$ cat config.mk
export PLATFORM = asap7
export DESIGN_NAME = apb_cmd_master
export DESIGN_NICKNAME = d
export VERILOG_FILES = /design/src/rtl/apb_cmd_master.sv
export SDC_FILE = /design/constraint.sdc
export NUM_CORES = 1
export LEC_CHECK = 0
export ABC_AREA = 1
export CELL_PAD_IN_SITES_DETAIL_PLACEMENT = 1
export CELL_PAD_IN_SITES_GLOBAL_PLACEMENT = 1
export CORE_UTILIZATION = 48
export CORNER = TC
export DETAILED_ROUTE_END_ITERATION = 10
export DONT_BUFFER_PORTS = 1
export HOLD_SLACK_MARGIN = 3.0
export PLACE_DENSITY_LB_ADDON = 0.1
export REMOVE_ABC_BUFFERS = 1
export SLEW_MARGIN = 20
export SYNTH_ARGS = -nofsm -noshare
export SYNTH_HDL_FRONTEND = slang
export SYNTH_SLANG_ARGS = --single-unit
$ cat constraint.sdc
# times in ps, capacitances in fF
create_clock -name RegClk -period 305 [get_ports RegClk]
set_clock_uncertainty 10 [all_clocks]
set_input_delay 61 -clock RegClk [delete_from_list [all_inputs] [get_ports RegClk]]
set_output_delay 61 -clock RegClk [all_outputs]
set_load 0.5 [all_outputs]
$ cat src/rtl/apb_cmd_master.sv
// APB3 initiator: converts a valid/ready command stream into single APB transfers
// and returns read data / error status on a valid/ready response stream.
module apb_cmd_master #(
    parameter int ADDR_WIDTH     = 8,
    parameter int TIMEOUT_CYCLES = 16
) (
    input  logic                  RegClk,
    input  logic                  RegReset,
    input  logic                  cmd_valid,
    output logic                  cmd_ready,
    input  logic                  cmd_write,
    input  logic [ADDR_WIDTH-1:0] cmd_addr,
    input  logic [31:0]           cmd_wdata,
    output logic                  rsp_valid,
    input  logic                  rsp_ready,
    output logic [31:0]           rsp_rdata,
    output logic                  rsp_err,
    output logic                  rsp_timeout,
    output logic                  busy,
    output logic                  PSEL,
    output logic                  PENABLE,
    output logic                  PWRITE,
    output logic [ADDR_WIDTH-1:0] PADDR,
    output logic [31:0]           PWDATA,
    input  logic [31:0]           PRDATA,
    input  logic                  PREADY,
    input  logic                  PSLVERR
);

    localparam int CNT_W = (TIMEOUT_CYCLES > 0) ? $clog2(TIMEOUT_CYCLES + 1) : 1;
    localparam logic [CNT_W-1:0] CNT_LAST = CNT_W'((TIMEOUT_CYCLES > 0) ? TIMEOUT_CYCLES - 1 : 0);

    typedef enum logic [1:0] {IDLE, SETUP, ACCESS, RESP} state_t;

    state_t           state;
    logic [CNT_W-1:0] wait_cnt;

    always_ff @(posedge RegClk) begin
        if (RegReset) begin
            state       <= IDLE;
            wait_cnt    <= '0;
            cmd_ready   <= 1'b1;
            busy        <= 1'b0;
            PSEL        <= 1'b0;
            PENABLE     <= 1'b0;
            PWRITE      <= 1'b0;
            PADDR       <= '0;
            PWDATA      <= '0;
            rsp_valid   <= 1'b0;
            rsp_rdata   <= '0;
            rsp_err     <= 1'b0;
            rsp_timeout <= 1'b0;
        end else begin
            case (state)
                IDLE: begin
                    if (cmd_valid) begin
                        state     <= SETUP;
                        wait_cnt  <= '0;
                        cmd_ready <= 1'b0;
                        busy      <= 1'b1;
                        PSEL      <= 1'b1;
                        PENABLE   <= 1'b0;
                        PWRITE    <= cmd_write;
                        PADDR     <= cmd_addr;
                        PWDATA    <= cmd_wdata;
                    end
                end
                SETUP: begin
                    state   <= ACCESS;
                    PENABLE <= 1'b1;
                end
                ACCESS: begin
                    if (PREADY) begin
                        state       <= RESP;
                        PSEL        <= 1'b0;
                        PENABLE     <= 1'b0;
                        rsp_valid   <= 1'b1;
                        rsp_rdata   <= PWRITE ? 32'h0 : PRDATA;
                        rsp_err     <= PSLVERR;
                        rsp_timeout <= 1'b0;
                    end else if (TIMEOUT_CYCLES != 0 && wait_cnt == CNT_LAST) begin
                        // Hung slave: abandon the transfer and report it as an error.
                        state       <= RESP;
                        PSEL        <= 1'b0;
                        PENABLE     <= 1'b0;
                        rsp_valid   <= 1'b1;
                        rsp_rdata   <= 32'h0;
                        rsp_err     <= 1'b1;
                        rsp_timeout <= 1'b1;
                    end else begin
                        wait_cnt <= wait_cnt + 1'b1;
                    end
                end
                RESP: begin
                    // Retiring a response and accepting a command never share a cycle.
                    if (rsp_ready) begin
                        state     <= IDLE;
                        rsp_valid <= 1'b0;
                        cmd_ready <= 1'b1;
                        busy      <= 1'b0;
                    end
                end
                default: state <= IDLE;
            endcase
        end
    end

endmodule

Word level (Yosys, flattened, before mapping)
Cells that the tools add are included.
- word-level logic and storage cells: 64
- bits of input ports: 79
- output and inout bits: 80
- register bits after elaboration: 87
- reduce and logical (&&, ||, !) cells: 14
- eq/ne operators: 9
- add/sub/neg operators: 1
- mux-type cells: 27
- operators by type and width (operator ; number):
    two-way mux 32 bit ; 3
    two-way mux 5 bit ; 3
    AND reduction 3 bit ; 5
    two-way mux 1 bit ; 10
    one-hot mux 5 bit (2 select lines) ; 1
    two-way mux 2 bit ; 4
    != test 2 bit, second input constant ; 4
    one-hot mux 1 bit (2 select lines) ; 4
    one-hot mux 2 bit (4 select lines) ; 1
    nonzero test 2 bit ; 4
    adder 5 x 1 -> 5 bit, second input constant ; 1
    == test 5 x 4 -> 1 bit, second input constant ; 1
    == test 2 bit, second input constant ; 2
    AND reduction 2 bit ; 2
    AND reduction 4 bit ; 1
    != test 3 bit, second input constant ; 1
    one-hot mux 1 bit (3 select lines) ; 1
    nonzero test 3 bit ; 1
    == test 2 x 1 -> 1 bit, second input constant ; 1
    logical NOT 2 bit ; 1

Longest topological paths before layout
Gate-level depths: netlist of the first run.
- depth after elaboration: 4
- depth in mapped cells: 8
- mapped depth without buffers: 7

Worst setup path before layout of the first run
OpenSTA, ideal clock, no wires.
- path type: reg-to-reg
- start: register wait_cnt[0]
- end: register PENABLE
- clock period less this slack: 268.1 ps
- cell stages (with the launch flop): 8
- path slack: 36.9 ps
- arrival time: 238.4 ps
- required time: 275.3 ps
- buffers on the path: 2
- setup time: 19.7 ps
- path through: DFFHQNx1 NOR2x2 NAND2x2 OAI21x1 NAND2x2 BUFx6f BUFx12f AND3x4
- word-level cells in the longest chain between the ends: 3
- ends and longest elaborated chain (item ; RTL line ; RTL):
    start, declared ; 36 ; logic [CNT_W-1:0] wait_cnt;
    start signal, assigned ; 91 ; wait_cnt <= wait_cnt + 1'b1;
    == test 5 x 4 -> 1 bit ; 81 ; end else if (TIMEOUT_CYCLES != 0 && wait_cnt == CNT_LAST) begin
    != test 3 bit (no line) ; -- ;
    AND reduction 3 bit (no line) ; -- ;
    end signal, assigned ; 70 ; PENABLE <= 1'b1;
    end signal, assigned ; 76 ; PENABLE <= 1'b0;
    end signal, assigned ; 85 ; PENABLE <= 1'b0;
    end, declared ; 21 ; output logic PENABLE,
No other way between the ends.
A chain may end at the register's enable or synchronous reset.

Worst setup path in the final report of the first run
- start: register wait_cnt[1]
- end: register rsp_rdata[13]
- word-level cells in the longest chain between the ends: 3
- ends and longest elaborated chain (item ; RTL line ; RTL):
    == test 5 x 4 -> 1 bit ; 81 ;
    nonzero test 2 bit (no line) ; -- ;
    AND reduction 2 bit (no line) ; -- ;
    end signal, assigned ; 78 ; rsp_rdata <= PWRITE ? 32'h0 : PRDATA;
    end, declared ; 16 ; output logic [31:0] rsp_rdata,
No other way between the ends.

==> results of run 1 <==
==> power groups by stage <==
stage               Sequential (mW)  Combinational, mW  Clock (mW)
floorplan                     0.399             0.0986           0
global placement              0.397              0.114           0
detailed placement            0.398              0.115           0
CTS                           0.384              0.128       0.180
global route                  0.385              0.137       0.190
finish                        0.383              0.129       0.176
==> layout by cell type, fill, tap and decap left out, drive strengths merged <==
master,netlist,final
NAND2,13,13
INV,94,95
OR4,1,1
OR3,2,2
BUF,29,77
NAND3,1,1
NOR2,73,73
AOI21,7,7
AO22,17,17
OA21,52,52
DFFHQN,87,87
AOI211,1,1
AO21,36,36
OAI21,5,5
AND3,37,37
AND2,3,3
==> layer usage <==
layer  vias up  wire length, µm  track usage, %
M2        1939              447            19.0
M5           0              116            5.04
M1        1521                -               -
M7           -                0               0
M3         243              533            16.2
M6           0                0               0
M4         111              121            3.02
==> cell type report <==
| cell class | instances | area share [%] |
|---|---|---|
| repair buffers | 64 | 7.81 |
| inverters | 94 | 6.45 |
| clock inverters | 1 | 0.113 |
| well taps | 80 | 3.62 |
| clock buffers | 13 | 1.95 |
| flip-flops and latches | 87 | 39.4 |
| multi-input cells | 248 | 40.7 |
==> how the worst max path moves through the flow <==
stage | from | end | slack [ps] | depth (start not counted)
after floorplan | wait_cnt[0]$_SDFFE_PP0P_ | PENABLE$_SDFFE_PP0P_ | -87 | 5
after global placement | state[0]$_SDFFE_PP0P_ | wait_cnt[2]$_SDFFE_PP0P_ | 34 | 5
after detailed placement | wait_cnt[1]$_SDFFE_PP0P_ | rsp_rdata[13]$_SDFFE_PP0P_ | 27 | 7
after CTS | wait_cnt[1]$_SDFFE_PP0P_ | rsp_rdata[13]$_SDFFE_PP0P_ | 28 | 7
after global routing | wait_cnt[1]$_SDFFE_PP0P_ | rsp_rdata[13]$_SDFFE_PP0P_ | 17 | 7
final | wait_cnt[1]$_SDFFE_PP0P_ | rsp_rdata[13]$_SDFFE_PP0P_ | 28 | 7
==> state kept, by name (all words and copies together) (netlist names) <==
name         count
rsp_err          1
busy             1
cmd_ready        1
PADDR            8
PWDATA          32
rsp_timeout      1
rsp_rdata       32
state            2
rsp_valid        1
PENABLE          1
PSEL             1
wait_cnt         5
PWRITE           1
==> cells by family (layout without fill, tap and decap cells) <==
family / Yosys count / in the layout
flip-flops: 87 / 87
AND/OR/NAND/NOR: 130 / 130
AO/OA/AOI/OAI: 118 / 118
buffers and inverters: 123 / 172
==> repair_timing <==
| action | 4_1_cts | 5_1_grt |
|---|---|---|
| hold endpoints to repair | 79 | 11 |
| hold buffers | 44 | 11 |
| setup buffers | 0 | 0 |
==> metrics, run 1 <==
status=finished clean; #FFs+latches synth=87; IO Port Bufs=0; Finish-stage setup viols=0; area of placed instances=59.1 µm²; Bufs on Longest Clock Path=2; register area share after synthesis=43.5%; warnings from Yosys=1; Async S/R FF share, synth=0%; Cells on Worst Hold Path=2; average via count per standard cell=6.50; DR vias=3814; Worst setup SP type=flip-flop; routed wire length=1220 µm; share of layout cells above drive strength 1=34.7%; CP max stage delay=72 ps; n_diodes=0; synthesized area per cell=0.127 µm²; Setup TNS=0 ps; largest net degree at the start of global routing=38; Seq pwr share=55.7%; MaxCap Viol Count=0; Final Util=54.4%; Final Total Pwr=0.688 mW; Detailed Routing Iterations Pass 1=4; GP Congestion=0.530; TritonCTS clock tree=built; crit path DAT=319 ps; post-synth cell types=25; count leader, synth=INVx1; Worst-Margin Slew=148 ps; top-area cell type share of the netlist area=43.5%; # DRC=0; Layout Cells excl Fill=587; HP Class=in -> reg; Lkg Pwr=55.5 nW; Req. time, crit path=346 ps; Crit. End Element=flip-flop; Crit Path Max Fanout=33; pre-CTS setup slack=27.1 ps; Global Route Usage Sum=8.74%; P_int=0.502 mW; Peak Freq=3.61 GHz; Syn Inst Count=458; RSZ-0062 raised after global routing=no; placed cells=518; Die Wd=13.0 µm; reg-to-reg endpoint=rsp_rdata[13]$_SDFFE_PP0P_; Final Hold Violating Endpoints=0; NumNets Final=583; Post-synth top cells=INVx1 (92), DFFHQNx1 (87), OA21x2 (52); complex-gate fraction of the synthesized area=21.0%; sw frac=27.1%; Die Y=13.0 µm; area of the multi-input gates=26.2 µm²; Clock Latency Late Sink=63 ps; Core Box Area=118 µm²; post-route ant nets=0; Buf/Inv on CP=1; hpwl dp=834 µm; adder and majority gate portion of the synthesized area=0%; root buffer cell=BUFx4; Worst Hold Endpoint=PADDR[1]$_SDFFE_PP0P_; Slew headroom=53.9%; Num CTS Buffers=9; layout filler cell count=853; wire length per cell=2.08 µm; First DRT Iteration DRCs=80; vias in the first global route=3796; final worst setup slack=27.8 ps; Tmin final=277 ps; PD cells=10700 nW/µm²; Final Instance Area=64.4 µm²; flip-flop and latch area=25.4 µm²; worst path cell trace=NOR2x2, NAND2x2, OAI21x1, NAND2x2, BUFx10, AO21x1, NOR2x2; CP max stage cell=DFFHQNx1; clock-pin slew on the worst setup and hold paths=24 ps; reg2reg setup slack=28 ps; row count=40; I/O pins=159; NetSw=0.186 mW; VDD IR max=0.00613 V; worst-case hold slack=6.20 ps; H-tree levels=3; r2r startpoint=wait_cnt[1]$_SDFFE_PP0P_; period utilization=90.9%; min-delay src=cmd_addr[1]; Die Area=170 µm²; Mapped Area=58.3 µm²; largest area contributor in the netlist=DFFHQNx1; total grt overflow=0; clock sink count=87; Area Growth Syn to Fin=10.4%; Main synth FF type=DFFHQNx1; post-synthesis simple-gate area fraction=23.9%; main area contributors after synthesis=DFFHQNx1 (43%), OA21x2 (9.1%), NOR2x2 (9.0%); first-pass GRT wire length=1880 µm; CP Class=reg -> reg; power share of the combinational group=18.7%; fin. max-slew vios=0; clock share of power=25.6%; largest family of logic cells by synthesized area=simple AND/OR/NAND/NOR gates; FF-to-FF path depth=7; Initial Util=49.3%; xor-xnor portion of the synthesized cell area=0%; post-CTS sizing=0; delay-heaviest family, CP=simple AND/OR/NAND/NOR gates
Note: power is estimated with default switching activity, not from simulation.
==> inputs of run 2 (changes only) <==
--- a/config.mk
+++ b/config.mk
@@ -5,10 +5,9 @@
 export SDC_FILE = /design/constraint.sdc
 export NUM_CORES = 1
 export LEC_CHECK = 0
-export ABC_AREA = 1
 export CELL_PAD_IN_SITES_DETAIL_PLACEMENT = 1
 export CELL_PAD_IN_SITES_GLOBAL_PLACEMENT = 1
-export CORE_UTILIZATION = 48
+export CORE_UTILIZATION = 47
 export CORNER = TC
 export DETAILED_ROUTE_END_ITERATION = 10
 export DONT_BUFFER_PORTS = 1
==> run 2 against run 1 <==
Compared with the run above:
- register-to-register slack gained 9 ps
- maximum frequency rose by 3.5%
- flip-flop and latch count unchanged
- critical endpoint is now rsp_rdata[24]$_SDFFE_PP0P_
- die area is 2.9% lower
==> metrics, run 2 <==
row count=39 (was 40); Final Total Pwr=0.684 mW (was 0.688 mW); Peak Freq=3.73 GHz (was 3.61 GHz); postcts setup bufs=0 (unchanged); RSZ-0062 raised after global routing=no (unchanged); Crit. End Element=flip-flop (unchanged); Cells on Worst Hold Path=2 (unchanged); gr busiest metal=M2 (unchanged); VDD IR max=0.00443 V (was 0.00613 V); most frequent cells in the layout=DFFHQNx1 (87), INVx1 (87), OA211x2 (45) (was INVx1 (92), DFFHQNx1 (87), BUFx2 (58)); NumNets Final=542 (was 583); TritonCTS clock tree=built (unchanged); Worst-Margin Slew=121 ps (was 148 ps); Detailed Routing Iterations Pass 1=4 (unchanged); Initial Util=48.5% (was 49.3%); #FFs+latches synth=87 (unchanged); Global Route Usage Sum=8.83% (was 8.74%); NetSw=0.178 mW (was 0.186 mW); Async S/R FF share, synth=0% (unchanged); First DRT Iteration DRCs=117 (was 80); top-area cell type share of the netlist area=46.0% (was 43.5%); Lkg Pwr=53.8 nW (was 55.5 nW); Crit Path Max Fanout=26 (was 33); Num CTS Buffers=9 (unchanged); Req. time, crit path=346 ps (about the same); Die Area=165 µm² (was 170 µm²); Syn Inst Count=433 (was 458); Core Box Area=114 µm² (was 118 µm²); I/O pins=159 (unchanged); crit path DAT=309 ps (was 319 ps); sw frac=26.1% (was 27.1%); synthesized area per cell=0.127 µm² (about the same); total grt overflow=0 (unchanged); Seq pwr share=54.9% (was 55.7%); Die Y=12.8 µm (was 13.0 µm); CP max stage delay=69 ps (was 72 ps); MaxCap Viol Count=0 (unchanged); FF-to-FF path depth=5 (was 7); Die Wd=12.8 µm (was 13.0 µm); power share of the combinational group=16.0% (was 18.7%); H-tree levels=3 (unchanged); # DRC=0 (unchanged); area of placed instances=56.0 µm² (was 59.1 µm²); M4 usage in global routing=4.88% (was 3.02%); warnings from Yosys=1 (unchanged); average via count per standard cell=6.92 (was 6.50); vias in the first global route=3758 (was 3796); routed wire length=1200 µm (was 1220 µm); HP Class=in -> reg (unchanged); wire length per cell=2.21 µm (was 2.08 µm); hpwl dp=824 µm (was 834 µm); clock share of power=29.1% (was 25.6%); GR Util M3=15.5% (was 16.2%); Finish-stage setup viols=0 (unchanged); register area share after synthesis=46.0% (was 43.5%); Buf/Inv on CP=1 (unchanged); M2 Use GR=20.3% (was 19.0%); PD cells=11300 nW/µm² (was 10700 nW/µm²); delay-heaviest family, CP=simple AND/OR/NAND/NOR gates (unchanged); P_int=0.506 mW (was 0.502 mW); share of layout cells above drive strength 1=41.2% (was 34.7%); largest registers=PWDATA (32), rsp_rdata (32), PADDR (8) (unchanged); Final Util=53.1% (was 54.4%); Final Hold Violating Endpoints=0 (unchanged); main area contributors after synthesis=DFFHQNx1 (46%), OA211x2 (9.5%), INVx1 (6.9%) (was DFFHQNx1 (43%), OA21x2 (9.1%), NOR2x2 (9.0%)); post-route ant nets=0 (unchanged); status=finished clean (unchanged); GP Congestion=0.546 (was 0.530); Clock Latency Late Sink=63 ps (about the same); Worst setup SP type=flip-flop (unchanged); IO Port Bufs=0 (unchanged); period utilization=87.8% (was 90.9%); first-pass GRT wire length=1890 µm (was 1880 µm); Final Instance Area=60.4 µm² (was 64.4 µm²); CP Class=reg -> reg (unchanged); largest net degree at the start of global routing=48 (was 38); Tmin final=268 ps (was 277 ps); Layout Cells excl Fill=546 (was 587); CP max stage cell=DFFHQNx1 (unchanged); clock sink count=87 (unchanged); Slew headroom=62.2% (was 53.9%); DR vias=3779 (was 3814); n_diodes=0 (unchanged); placed cells=493 (was 518); largest area contributor in the netlist=DFFHQNx1 (unchanged); Setup TNS=0 ps (unchanged); Area Growth Syn to Fin=9.47% (was 10.4%); root buffer cell=BUFx4 (unchanged); Mapped Area=55.1 µm² (was 58.3 µm²); Bufs on Longest Clock Path=2 (unchanged); post-synth cell types=28 (was 25); worst path cell trace=OR4x2, OAI21x1, BUFx6f, AND4x2, AO21x1 (was NOR2x2, NAND2x2, OAI21x1, NAND2x2, BUFx10, AO21x1, NOR2x2); Post-synth top cells=DFFHQNx1 (87), INVx1 (87), OA211x2 (45) (was INVx1 (92), DFFHQNx1 (87), OA21x2 (52)); Main synth FF type=DFFHQNx1 (unchanged); CP Depth=5 (was 7); clock-pin slew on the worst setup and hold paths=25 ps (was 24 ps); fin. max-slew vios=0 (unchanged)
## run 2: worst paths after layout
check / from / endpoint / slack [ps]
setup / recovery: wait_cnt[0]$_SDFFE_PP0P_ / rsp_rdata[24]$_SDFFE_PP0P_ / 37
hold / removal: PREADY / wait_cnt[4]$_SDFFE_PP0P_ / 7
setup reg to reg: wait_cnt[0]$_SDFFE_PP0P_ / rsp_rdata[24]$_SDFFE_PP0P_ / 37
hold reg to reg: busy$_SDFFE_PP0P_ / busy$_SDFFE_PP0P_ / 43
## run 2: final cells by class
type / instances / area, µm²
clock buffers: 14 / 1.50
clock inverters: 2 / 0.146
fillers: 809 / 53.4
inverters: 87 / 3.81
multi-input cells: 227 / 23.2
flip-flops and latches: 87 / 25.4
well taps: 78 / 2.27
repair buffers: 51 / 4.10
## run 2: power by group through the flow
| stage | sequential, mW | combinational (mW) | clock (mW) |
|---|---|---|---|
| final | 0.376 | 0.109 | 0.199 |
| after global routing | 0.377 | 0.116 | 0.212 |
| after CTS | 0.376 | 0.110 | 0.203 |
| after detailed placement | 0.390 | 0.0978 | 0 |
| after global placement | 0.390 | 0.0971 | 0 |
| after floorplan | 0.391 | 0.0779 | 0 |
## run 2: repair_timing
item,in CTS,in global routing
hold buffers,37,0
hold endpoints to repair,39,0
gates resized for setup,0,0
## run 2: worst register-to-register path, stage by stage, from the launching register on
cell      delay, ps
DFFHQNx1         69
OR4x2            55
OAI21x1          28
BUFx6f           36
AND4x2           42
AO21x1           17
## run 2: through the flow
step	hold WS [ps]	setup slack [ps]
floorplan	40.6	-57.6
global placement	42.7	41.4
detailed placement	42.9	38.3
CTS	5.33	38.9
global route	5.50	29.5
finish	6.85	37.2
## run 2: cell families (layout without fill, tap and decap cells)
kind of cell,Yosys count,in the layout,share of synthesized area [%]
buf+inv,119,154,12.0
compound gates,99,99,20.2
flops,87,87,46.0
simple gates,128,128,21.8
## run 2: per-layer routing
metal | wire length, µm | vias to the layer above
M1 | - | 1475
M2 | 485 | 1995
M3 | 510 | 240
M4 | 150 | 69
M5 | 58 | 0
M6 | 0 | 0
M7 | 0 | -
==> inputs of run 3 (changes only) <==
--- a/config.mk
+++ b/config.mk
@@ -7,6 +7,7 @@
 export LEC_CHECK = 0
 export CELL_PAD_IN_SITES_DETAIL_PLACEMENT = 1
 export CELL_PAD_IN_SITES_GLOBAL_PLACEMENT = 1
+export CORE_MARGIN = 1.5
 export CORE_UTILIZATION = 47
 export CORNER = TC
 export DETAILED_ROUTE_END_ITERATION = 10
==> constraint.sdc (replaced) <==
# times in ps, capacitances in fF
create_clock -name RegClk -period 305 [get_ports RegClk]
set_clock_uncertainty 10 [all_clocks]
set_input_delay 45.75 -clock RegClk [delete_from_list [all_inputs] [get_ports RegClk]]
set_output_delay 45.75 -clock RegClk [all_outputs]
set_load 10 [all_outputs]
==> run 3 against run 2 <==
Compared with the run above:
- sequential share of layout area decreased by 2.1 points
- non-clock buffer count increased by 38
- routed wire length increased by 9.6%
- sequential power about the same
- global-route usage decreased by 0.94 points
- flip-flop and latch count unchanged
- critical endpoint is now rsp_rdata[26]$_SDFFE_PP0P_
==> metrics, run 3 (synthesis gave the netlist of run 2 again) <==
fin. max-slew vios=0 (unchanged); Tmin final=286 ps (was 268 ps); GP Congestion=0.516 (was 0.546); final worst setup slack=19.1 ps (was 37.2 ps); Final Hold Violating Endpoints=0 (unchanged); average via count per standard cell=6.83 (was 6.92); Req. time, crit path=347 ps (was 346 ps); vias in the first global route=3714 (was 3758); area of placed instances=55.7 µm² (was 56.0 µm²); Peak Freq=3.50 GHz (was 3.73 GHz); Detailed Routing Iterations Pass 1=4 (unchanged); Layout Cells excl Fill=585 (was 546); share of layout cells above drive strength 1=45.8% (was 41.2%); crit path DAT=328 ps (was 309 ps); IO Port Bufs=0 (unchanged); Slew headroom=30.1% (was 62.2%); TritonCTS clock tree=built (unchanged); clock sink count=87 (unchanged); PD cells=12500 nW/µm² (was 11300 nW/µm²); Setup TNS=0 ps (unchanged); largest net degree at the start of global routing=48 (unchanged); DR vias=3997 (was 3779); Crit Path Max Fanout=37 (was 26); layout filler cell count=836 (was 809); HP Class=in -> reg (unchanged); Bufs on Longest Clock Path=2 (unchanged); Num CTS Buffers=9 (unchanged); post-route ant nets=0 (unchanged); Global Route Usage Sum=7.88% (was 8.83%); root buffer cell=BUFx4 (unchanged); routed wire length=1320 µm (was 1200 µm); row count=39 (unchanged); H-tree levels=3 (unchanged); hpwl dp=870 µm (was 824 µm); VDD IR max=0.00538 V (was 0.00443 V); status=finished clean (unchanged); total grt overflow=0 (unchanged); Crit. End Element=flip-flop (unchanged); CP Class=reg -> reg (unchanged); postcts setup bufs=0 (unchanged); # DRC=0 (unchanged); n_diodes=0 (unchanged); most frequent cells in the layout=DFFHQNx1 (87), INVx1 (87), BUFx2 (81) (was DFFHQNx1 (87), INVx1 (87), OA211x2 (45)); RSZ-0062 raised after global routing=no (unchanged); wire length per cell=2.26 µm (was 2.21 µm); Die Wd=13.8 µm (was 12.8 µm); Core Box Area=114 µm² (unchanged); first-pass GRT wire length=1970 µm (was 1890 µm); I/O pins=159 (unchanged); Final Instance Area=63.6 µm² (was 60.4 µm²); Clock Latency Late Sink=63 ps (about the same); Finish-stage setup viols=0 (unchanged); flip-flop and latch area=25.4 µm² (unchanged); Final Util=55.9% (was 53.1%); Die Area=191 µm² (was 165 µm²); area of the multi-input gates=23.3 µm² (was 23.2 µm²); NumNets Final=581 (was 542); placed cells=489 (was 493); Die Y=13.8 µm (was 12.8 µm); Lkg Pwr=58.1 nW (was 53.8 nW); Worst-Margin Slew=224 ps (was 121 ps); Worst setup SP type=flip-flop (unchanged); Initial Util=48.5% (unchanged); First DRT Iteration DRCs=120 (was 117); period utilization=93.7% (was 87.8%); pre-CTS setup slack=18.6 ps (was 38.3 ps); largest registers=PWDATA (32), rsp_rdata (32), PADDR (8) (unchanged); clock-pin slew on the worst setup and hold paths=25 ps (about the same); Area Growth Syn to Fin=15.3% (was 9.47%); FF-to-FF path depth=6 (was 5); Cells on Worst Hold Path=3 (was 2); MaxCap Viol Count=0 (unchanged)
## run 3: final cells by class
type,count,area share (%)
Multi-Input combinational cell,228,36.7
Timing Repair Buffer,89,10.8
Tap cell,78,3.58
Inverter,87,5.99
Clock inverter,1,0.115
Sequential cell,87,39.9
Clock buffer,15,2.91
## run 3: worst paths after layout
kind	start	end	slack (ps)
setup / recovery	wait_cnt[2]$_SDFFE_PP0P_	rsp_rdata[26]$_SDFFE_PP0P_	19
hold / removal	PRDATA[22]	rsp_rdata[22]$_SDFFE_PP0P_	5
setup reg to reg	wait_cnt[2]$_SDFFE_PP0P_	rsp_rdata[26]$_SDFFE_PP0P_	19
hold reg to reg	busy$_SDFFE_PP0P_	busy$_SDFFE_PP0P_	43
## run 3: worst max-delay path, stage by stage (launching register included)
cell,delay (ps)
DFFHQNx1,66
OR4x2,56
OAI21x1,17
BUFx6f,33
AND4x2,45
BUFx2,19
AO21x2,15
## run 3: through the flow
step | power (mW) | hold slack [ps]
floorplan | 0.547 | 30.5
global placement | 0.564 | 38.4
detailed placement | 0.565 | 36.8
CTS | 0.792 | 3.03
global route | 0.814 | 3.14
finish | 0.791 | 5.21
## run 3: report_power, final
part	total (mW)	leakage, nW	internal [mW]	switching, mW
sequential	0.376	19.4	0.367	0.00855
combinational	0.193	36.3	0.0542	0.139
clock	0.223	2.41	0.111	0.112
total	0.791	58.1	0.533	0.259
## run 3: per-layer routing
metal | wire length, µm | up-vias | track usage [%]
M1 | - | 1554 | -
M2 | 499 | 2069 | 17.2
M3 | 550 | 298 | 12.9
M4 | 193 | 76 | 5.39
M5 | 77 | 0 | 3.92
M6 | 0 | 0 | 0
M7 | 0 | - | 0
## run 3: timing repair
action                                  4_1_cts  5_1_grt
hold buffers                                 59       20
hold endpoints to repair                     41       20
endpoints found under the setup margin        0        1
resized for setup                             0        1
